==> config.mk <==
export PLATFORM = ihp-sg13g2
export DESIGN_NAME = mem_access_ctrl
export DESIGN_NICKNAME = d
export VERILOG_FILES = /design/src/rtl/mem_access_ctrl_pkg.sv /design/src/rtl/mem_access_ctrl.sv
export SDC_FILE = /design/constraint.sdc
export NUM_CORES = 1
export LEC_CHECK = 0
export BUFFER_PORTS_ARGS = -buffer_cell sg13g2_buf_2
export CORE_MARGIN = 22
export CORE_UTILIZATION = 30
export CTS_CLUSTER_DIAMETER = 100
export DETAILED_ROUTE_END_ITERATION = 8
export HOLD_SLACK_MARGIN = 0.02
export SLEW_MARGIN = 20
export SYNTH_ARGS = -nofsm -noshare
export SYNTH_HDL_FRONTEND = slang
export SYNTH_SLANG_ARGS = --single-unit
==> constraint.sdc <==
create_clock -name Clock -period 1.65 [get_ports Clock]
set_clock_uncertainty 0.1 [all_clocks]
set_input_delay 0 -clock Clock [delete_from_list [all_inputs] [get_ports Clock]]
set_output_delay 0 -clock Clock [all_outputs]
set_load 0.01 [all_outputs]
==> src/rtl/mem_access_ctrl_pkg.sv <==
// mem_access_ctrl_pkg
//   Shared definitions for the memory access controller: default widths,
//   the default memory-mapped I/O word address and the FSM state encoding.
package mem_access_ctrl_pkg;

   localparam int         DEF_ADDR_W  = 9;
   localparam int         DEF_DATA_W  = 32;
   localparam logic [8:0] DEF_IO_ADDR = 9'h1FF;

   typedef enum logic [1:0] {
      IDLE     = 2'd0,
      RD_ISSUE = 2'd1,
      RD_CAPT  = 2'd2,
      WR_ISSUE = 2'd3
   } state_t;

endpackage

==> src/rtl/mem_access_ctrl.sv <==
// mem_access_ctrl
//   Sits between the CPU control unit (MAR/MDR) and a 512x32 synchronous RAM
//   with a one-cycle registered read. Latches one request, drives the RAM
//   strobes from registers, and returns a single-cycle Done pulse. The word
//   at IO_ADDR is an I/O port: reads return InPort, writes load OutPort, and
//   the RAM is never strobed for it.
//
// Ports
//   Clock, Reset_n      : rising-edge clock, asynchronous active-low reset
//   Req, WrEn           : request strobe and direction (1 = write)
//   Addr, WrData        : word address and write data, latched on accept
//   RdData              : last read result, held until the next read ends
//   Busy, Done          : busy while not IDLE; one-cycle completion pulse
//   RamRead, RamWrite   : registered RAM strobes, never both high
//   RamAddr, RamDataIn  : latched address/data presented to the RAM
//   RamDataOut          : RAM read data, valid the cycle after RamRead
//   InPort, OutPort     : I/O input pins and output register
//   dbg_state           : current FSM state, for observation only
//
// Handshake: a request is accepted on any rising edge where the FSM is IDLE
// and Req=1 (Busy=0 acts as ready). Req while Busy is dropped, not queued.
// Done high in IDLE does not block acceptance, so requests may run
// back-to-back with no bubble.
module mem_access_ctrl
   import mem_access_ctrl_pkg::*;
#(
   parameter int                ADDR_W  = DEF_ADDR_W,
   parameter int                DATA_W  = DEF_DATA_W,
   parameter logic [ADDR_W-1:0] IO_ADDR = ADDR_W'(DEF_IO_ADDR)
) (
   input  logic              Clock,
   input  logic              Reset_n,
   input  logic              Req,
   input  logic              WrEn,
   input  logic [ADDR_W-1:0] Addr,
   input  logic [DATA_W-1:0] WrData,
   output logic [DATA_W-1:0] RdData,
   output logic              Busy,
   output logic              Done,
   output logic              RamRead,
   output logic              RamWrite,
   output logic [ADDR_W-1:0] RamAddr,
   output logic [DATA_W-1:0] RamDataIn,
   input  logic [DATA_W-1:0] RamDataOut,
   input  logic [DATA_W-1:0] InPort,
   output logic [DATA_W-1:0] OutPort,
   output logic [1:0]        dbg_state
);

   state_t state;
   logic   is_io;

   // RamAddr/RamDataIn are themselves the latched request registers, so the
   // RAM never sees the live Addr/WrData inputs.
   always_ff @(posedge Clock or negedge Reset_n) begin
      if (!Reset_n) begin
         state     <= IDLE;
         is_io     <= 1'b0;
         RamAddr   <= '0;
         RamDataIn <= '0;
         RamRead   <= 1'b0;
         RamWrite  <= 1'b0;
         RdData    <= '0;
         OutPort   <= '0;
         Done      <= 1'b0;
      end else begin
         // Strobes and Done are one-cycle pulses unless re-asserted below.
         Done     <= 1'b0;
         RamRead  <= 1'b0;
         RamWrite <= 1'b0;
         case (state)
            IDLE: begin
               if (Req) begin
                  RamAddr   <= Addr;
                  RamDataIn <= WrData;
                  is_io     <= (Addr == IO_ADDR);
                  // Strobe is raised here so it is high during the issue state.
                  if (WrEn) begin
                     state    <= WR_ISSUE;
                     RamWrite <= (Addr != IO_ADDR);
                  end else begin
                     state    <= RD_ISSUE;
                     RamRead  <= (Addr != IO_ADDR);
                  end
               end
            end
            RD_ISSUE: begin
               // RAM registers its output on this edge.
               state <= RD_CAPT;
            end
            RD_CAPT: begin
               RdData <= is_io ? InPort : RamDataOut;
               Done   <= 1'b1;
               state  <= IDLE;
            end
            WR_ISSUE: begin
               if (is_io) OutPort <= RamDataIn;
               Done  <= 1'b1;
               state <= IDLE;
            end
            default: state <= IDLE;
         endcase
      end
   end

   assign Busy      = (state != IDLE);
   assign dbg_state = state;

endmodule

After elaboration in Yosys (flattened, before gate mapping) --
Cells that the tools add are included.
Storage, ports and cells: output and inout port bits 111, register bits 111, input bits 109
Cells by class: reductions and logical operators 5, multiplexer cells 11, equality and inequality tests 6
Operators by type and width (count):
- two-way mux 32 bit | 1
- equality test 9 bit, second input constant | 1
- inequality test 9 bit, second input constant | 1
- two-way mux 1 bit | 7
- case mux 2 bit (3 select lines) | 1
- equality test 2 bit, second input constant | 2
- two-way mux 2 bit | 2
- AND reduction 2 bit | 2
- equality test 2 x 1 -> 1 bit, second input constant | 1
- zero test 2 bit | 1
- inequality test 2 bit, second input constant | 1
- nonzero test 2 bit | 1
- OR reduction 2 bit | 1

Logic depth before layout (Yosys ltp) --
Gate-level depths: netlist of the first run.
word-level depth 4, depth in mapped cells 5

Worst setup path before layout of the first run --
Ideal clock, no wire load.
path kind flip-flop to flip-flop, from register state[0], in the netlist dbg_state[0], to register RamDataIn[10], path buffers 2, period minus slack after synthesis 1.011 ns, data arrival time 0.793 ns, path slack 0.639 ns, stages on the path, launching flop included 6, setup time 0.118 ns, cells stage by stage dfrbpq_1 -> or2_1 -> or2_2 -> buf_16 -> buf_16 -> mux2_1
Between the ends: longest elaborated chain between the ends 2
RTL lines:
- start: declaration | RTL line mem_access_ctrl.sv:50 | state_t state;
- start signal: assignment | RTL line mem_access_ctrl.sv:57 | state <= IDLE;
- start signal: assignment | RTL line mem_access_ctrl.sv:79 | state <= WR_ISSUE;
- start signal: assignment | RTL line mem_access_ctrl.sv:82 | state <= RD_ISSUE;
- zero test 2 bit | RTL line mem_access_ctrl.sv:71 | case (state)
- AND reduction 2 bit (no source line)
- end signal: assignment | RTL line mem_access_ctrl.sv:75 | RamDataIn <= WrData;
- end: declaration | RTL line mem_access_ctrl.sv:43 | output logic [DATA_W-1:0] RamDataIn,
Every way passes these cells. A chain may end at the register's enable or synchronous reset.

Worst setup path in the final report of the first run --
from register is_io, to register RdData[2]
Between the ends: longest elaborated chain between the ends 1
RTL lines:
- start: declaration | RTL line mem_access_ctrl.sv:51 | logic is_io;
- start signal: assignment | RTL line mem_access_ctrl.sv:76 | is_io <= (Addr == IO_ADDR);
- two-way mux 32 bit | RTL line mem_access_ctrl.sv:92 | RdData <= is_io ? InPort : RamDataOut;
- end signal: assignment | RTL line mem_access_ctrl.sv:92
- end: declaration | RTL line mem_access_ctrl.sv:37 | output logic [DATA_W-1:0] RdData,
Every way passes these cells.

==> flow_metrics.env, run 1 <==
export IMPL_synth_top_cells_by_count="dfrbpq_1, mux2_1, a21oi_1"
export IMPL_io_pins=220
export IMPL_placed_cells=601
export IMPL_grt_use_total=0.0693
export IMPL_hp_class="in -> reg"
export IMPL_dpl_cell_area_sq_um=10400
export IMPL_grt_max_degree=17
export IMPL_cts_tree="done"
export IMPL_antennaDiodeCount=0
export IMPL_vias_per_cell=5.41
export IMPL_instances_no_fill=730
export IMPL_wl_per_cell_um=31.5
export IMPL_dr_wl_metal4_um=488
export IMPL_drv_cap=0
export IMPL_syn_inst=351
export IMPL_wl_metal2_mm=12.0
export IMPL_insertion_delay_ps=300
export IMPL_clk_pin_slew_worst_paths_ps=30
export IMPL_antenna_found_initial=0
export IMPL_drv_fanout=1
export IMPL_slew_viol_final=0
export IMPL_cp_top_family="buffers and inverters"
export IMPL_final_util=0.468
export IMPL_cellLeakagePower_nw=1060
export IMPL_hold_viol=0
export IMPL_core_sq_um=27800
export IMPL_postCtsSetupBuffers=0
export IMPL_ys_seq_elements=111
export IMPL_worstPathCellList="buf_1, buf_2, buf_1, nor2b_1, a21oi_1, dlygate4sd3_1, a21oi_1"
export IMPL_cp_max_fo=8
export IMPL_power_frac_seq=0.559
export IMPL_ys_seq_area_frac=0.649
export IMPL_synth_most_common_cell="dfrbpq_1"
export IMPL_cts_buffer_depth=2
export IMPL_cts_root_buf="buf_8"
export IMPL_drt_iter0_drc=200
export IMPL_yosys_most_used_dff="dfrbpq_1"
export IMPL_crit_type="reg -> reg"
export IMPL_gp_congestion=0.631
export IMPL_drt_total_wl_mm=23.0
export IMPL_power_share_clock=0.263
export IMPL_yosys_warnings=1
export IMPL_drc=0
export IMPL_synth_largest_area_cell="dfrbpq_1"
export IMPL_ys_types=16
export IMPL_finalSetupTns_ps=0
export IMPL_top_layer="Metal4"
export IMPL_port_buffers=219
export IMPL_critPathCaptureType="flop"
export IMPL_synth_top_area_frac=0.649
export IMPL_taps=0
export IMPL_critPathBufInv=4
export IMPL_ys_top_cells_by_area="dfrbpq_1, mux2_1, a21oi_1, nor2b_1, nor2_1"
export IMPL_postLayoutCellArea_sq_um=13000
export IMPL_fp_dieH_um=211
export IMPL_slew_headroom=0.894
export IMPL_syn_num_nets=460
export IMPL_worst_pin_slew_ps=266
export IMPL_vias=3951
export IMPL_initial_core_util=0.302
export IMPL_drive_above_1_share=0.341
export IMPL_ant_nets=0
export IMPL_fin_hold_ws_ps=140
export IMPL_netlist_area_sq_um=8380
export IMPL_avgSynthCellArea_sq_um=23.9
export IMPL_critPathRequiredTime_ps=1710
export IMPL_grt_pass1_vias=4352
export IMPL_syn_to_final_growth_pct=55.0
export IMPL_fill_cells=1509
export IMPL_h_tree_depth=4
export IMPL_die_area_sq_um=44600
export IMPL_swShare=0.198
export IMPL_rsz0062_at_grt="no"
export IMPL_wl_metal3_mm=10.5
export IMPL_gr_total_overflow=0
export IMPL_period_minus_slack_ps=1530
export IMPL_power_internal_mw=6.67
export IMPL_cp_start_kind="flop"
export IMPL_clkSinkCount=111
export IMPL_status="finished, violations left"
export IMPL_powerDensity_nw_per_um2=640
export IMPL_clock_fmax_mhz=654
export IMPL_dr_pass1_iters=4
export IMPL_slowest_delay_ps=390
export IMPL_num_rows=44
export IMPL_die_w_um=211
export IMPL_setup_viol=0
export IMPL_dpl_hpwl_mm=17.0
export IMPL_arrival_ps=1590
export IMPL_finalNetCount=840
export IMPL_finalCritPeriodShare=0.927
export IMPL_crit_slowest_cell="dlygate4sd3_1"
export IMPL_grt_pass1_wl_mm=34.0
export IMPL_ir_drop_v=0.00576
export IMPL_violations="max-fanout violations"
export IMPL_netSwitchingPower_mw=1.65
export IMPL_cts_made_buffers=17
export IMPL_pwr_share_comb=0.178
metrics by stage:
step | worst slack [ps] | power (mW)
floorplan | 639 | 5.23
global placement | 450 | 5.95
global route | 24.1 | 8.64
CTS | 86.8 | 8.37
finish | 120 | 8.32
detailed placement | 447 | 6.00
power groups by stage:
stage	Combinational, mW	Clock [mW]	Sequential, mW
3_5_place_dp	1.31	0	4.69
5_1_grt	1.59	2.33	4.71
4_1_cts	1.47	2.24	4.66
3_3_place_gp	1.30	0	4.65
6_report	1.48	2.19	4.65
2_1_floorplan	0.484	0	4.75
worst reg2reg max path, stage delays in order, from the launching register on:
cell and delay, ps:
dfrbpq_1 230, buf_1 160, buf_2 150, buf_1 160
nor2b_1 60, a21oi_1 80, dlygate4sd3_1 390, a21oi_1 70
logic make-up (layout without fill, tap and decap cells):
| kind of cell | count (synthesis) | after routing | synth area share |
|---|---|---|---|
| simple gates | 75 | 75 | 0.0742 |
| compound gates | 65 | 65 | 0.0703 |
| mux | 74 | 74 | 0.161 |
| buf+inv | 26 | 405 | 0.0457 |
| flops | 111 | 111 | 0.649 |
layout by cell type, fill, tap and decap left out, types with 5 or more instances in the layout:
master	netlist	layout
buf_2	5	224
dfrbpq_1	111	111
dlygate4sd3_1	0	111
mux2_1	69	69
a21oi_1	65	65
buf_1	13	48
nor2b_1	33	33
nor2_1	33	33
buf_16	5	16
mux2_2	5	5
repair_timing:
item / in CTS / in global routing
resized for setup: 0 / 2
setup endpoints to repair: 0 / 3
hold buffers: 111 / 0
hold endpoints to repair: 82 / 0
flip-flops by register name (all words and copies together), names as in the netlist:
name,cells
Done,1
RamAddr,9
RamRead,1
dbg_state,2
RdData,32
RamDataIn,32
OutPort,32
RamWrite,1
is_io,1
path summary, 6_finish.rpt:
kind / end / from / cells past startpoint / slack (ps)
hold reg to reg: Done / dbg_state[1] / 0 / 150
setup reg to reg: RdData[2] / is_io / 7 / 120
max in group asynchronous: RdData[5] / Reset_n / 4 / 670
min in group asynchronous: RdData[23] / Reset_n / 2 / 250
setup / recovery: RdData[2] / is_io / 7 / 120
hold / removal: RamDataIn[30] / WrData[30] / 3 / 140
metal layers:
layer	vias to the layer above	GRT usage
Metal5	-	0
Metal4	0	0.00369
Metal3	77	0.112
Metal2	1807	0.168
Metal1	2067	-
area by class of cell:
| class | instances | area (sq um) | area share |
|---|---|---|---|
| sequential | 111 | 5440 | 0.418 |
| timing repair buffer | 384 | 4220 | 0.324 |
| multi-input combinational | 214 | 2570 | 0.198 |
| clock buffer | 17 | 749 | 0.0577 |
| inverter | 3 | 16.3 | 0.00126 |
| clock inverter | 1 | 5.44 | 0.000419 |
No activity file was read; power rests on OpenSTA's default activity.
==> run 2, diff against run 1 <==
Settings changed: MAX_ROUTING_LAYER set to Metal4.
==> flow_metrics.env, run 2 (synthesized netlist as in run 1, its figures left out) <==
export IMPL_worstPathCellList="buf_1, buf_2, buf_1, nor2b_1, a21oi_1, dlygate4sd3_1, a21oi_1"
export IMPL_clkSinkCount=111
export IMPL_cp_start_kind="flop"
export IMPL_fill_cells=1509
export IMPL_rsz0062_at_grt="no"
export IMPL_period_minus_slack_ps=1530
export IMPL_grt_use_total=0.0962
export IMPL_syn_to_final_growth_pct=55.0
export IMPL_finalSetupTns_ps=0
export IMPL_ir_drop_v=0.00572
export IMPL_worst_pin_slew_ps=261
export IMPL_swShare=0.197
export IMPL_clock_fmax_mhz=654
export IMPL_slew_viol_final=0
export IMPL_initial_core_util=0.302
export IMPL_die_w_um=211
export IMPL_pwr_share_comb=0.178
export IMPL_setup_viol=0
export IMPL_critPathCaptureType="flop"
export IMPL_vias_per_cell=5.42
export IMPL_cts_tree="done"
export IMPL_dpl_cell_area_sq_um=10400
export IMPL_taps=0
export IMPL_netSwitchingPower_mw=1.64
export IMPL_ant_nets=0
export IMPL_dr_pass1_iters=4
export IMPL_wl_metal3_mm=10.6
export IMPL_hold_viol=0
export IMPL_fp_dieH_um=211
export IMPL_grt_pass1_vias=4388
export IMPL_violations="max-fanout violations"
export IMPL_drive_above_1_share=0.341
export IMPL_layout_commonest_cell="buf_2"
export IMPL_gr_total_overflow=0
export IMPL_drt_total_wl_mm=23.0
export IMPL_slowest_delay_ps=390
export IMPL_drv_cap=0
export IMPL_critPathBufInv=4
export IMPL_hp_class="in -> reg"
export IMPL_critPathRequiredTime_ps=1710
export IMPL_core_sq_um=27800
export IMPL_io_pins=220
export IMPL_powerDensity_nw_per_um2=639
export IMPL_crit_type="reg -> reg"
export IMPL_cts_made_buffers=17
export IMPL_gp_congestion=0.795
export IMPL_die_area_sq_um=44600
export IMPL_wl_per_cell_um=31.5
export IMPL_cellLeakagePower_nw=1060
export IMPL_cts_buffer_depth=2
export IMPL_crit_slowest_cell="dlygate4sd3_1"
export IMPL_drt_iter0_drc=148
export IMPL_clk_pin_slew_worst_paths_ps=30
export IMPL_grt_pass1_wl_mm=34.2
export IMPL_vias=3959
export IMPL_cts_root_buf="buf_8"
export IMPL_power_internal_mw=6.67
export IMPL_wl_metal2_mm=11.9
export IMPL_insertion_delay_ps=300
export IMPL_slew_headroom=0.896
export IMPL_top_regs="OutPort: 32 flops, RamDataIn: 32 flops, RdData: 32 flops"
export IMPL_layout_common_cells="buf_2, dfrbpq_1, dlygate4sd3_1, mux2_1, a21oi_1"
export IMPL_num_rows=44
export IMPL_h_tree_depth=4
export IMPL_power_share_clock=0.262
export IMPL_postLayoutCellArea_sq_um=13000
export IMPL_postCtsSetupBuffers=0
export IMPL_antennaDiodeCount=0
export IMPL_antenna_found_initial=0
export IMPL_drv_fanout=1
export IMPL_dr_wl_metal4_um=522
export IMPL_grt_max_degree=17
export IMPL_drc=0
export IMPL_power_frac_seq=0.560
export IMPL_dpl_hpwl_mm=17.0
export IMPL_cp_top_family="buffers and inverters"
export IMPL_finalCritPeriodShare=0.927
export IMPL_port_buffers=219
export IMPL_status="finished, violations left"
export IMPL_arrival_ps=1590
export IMPL_cp_max_fo=8
export IMPL_finalNetCount=840
## run 2: cell counts in the layout (fill, tap and decap cells not counted)
Identical to the previous run, type by type.
## run 2: metrics by stage
stage | std cells | power, mW | utilization | setup slack [ps] | hold slack [ps]
after global routing | 730 | 8.63 | 0.468 | 23.0 | 98.3
after floorplan | 351 | 5.23 | - | 639 | -41.5
after CTS | 730 | 8.37 | 0.467 | 86.8 | 126
after global placement | 601 | 5.95 | 0.375 | 450 | 74.9
after detailed placement | 601 | 6.00 | 0.375 | 447 | 81.7
final | 730 | 8.31 | 0.468 | 120 | 150
## run 2: worst min-delay path: stages
cell	delay [ps]
dlygate4sd3_1	340
buf_2	70
mux2_1	80
## run 2: cell type report
class                   instances  area (sq um)  area share
repair buffers                384          4220       0.324
clock inverters                 1          5.44    0.000419
clock buffers                  17           749      0.0577
multi-input cells             214          2570       0.198
inverters                       3          16.3     0.00126
flip-flops and latches        111          5440       0.418
## run 2: power by group through the flow
| stage | clock network, mW | logic, mW | registers [mW] |
|---|---|---|---|
| after floorplan | 0 | 0.484 | 4.75 |
| after global placement | 0 | 1.30 | 4.65 |
| after detailed placement | 0 | 1.31 | 4.69 |
| after CTS | 2.24 | 1.47 | 4.66 |
| after global routing | 2.32 | 1.59 | 4.71 |
| final | 2.18 | 1.48 | 4.65 |
## run 2: repair_timing
| item | CTS | global route |
|---|---|---|
| gates resized for setup | 0 | 2 |
| endpoints found under the hold margin | 82 | 0 |
| hold buffers | 111 | 0 |
| setup endpoints to repair | 0 | 2 |
## run 2: layer usage
metal | global-route usage | vias up | part of all wire
Metal5 | - | - | 0
Metal2 | 0.168 | 1830 | 0.52
Metal4 | 0.00349 | 0 | 0.023
Metal3 | 0.112 | 60 | 0.46
Metal1 | - | 2069 | -
## run 2: worst paths after layout
kind | start | end | slack, ps | cells after the start
hold reg to reg | dbg_state[1] | Done | 150 | 0
max in group asynchronous | Reset_n | RdData[5] | 670 | 4
setup / recovery | is_io | RdData[2] | 120 | 7
hold / removal | WrData[18] | RamDataIn[18] | 150 | 3
min in group asynchronous | Reset_n | RdData[23] | 240 | 2
setup reg to reg | is_io | RdData[2] | 120 | 7
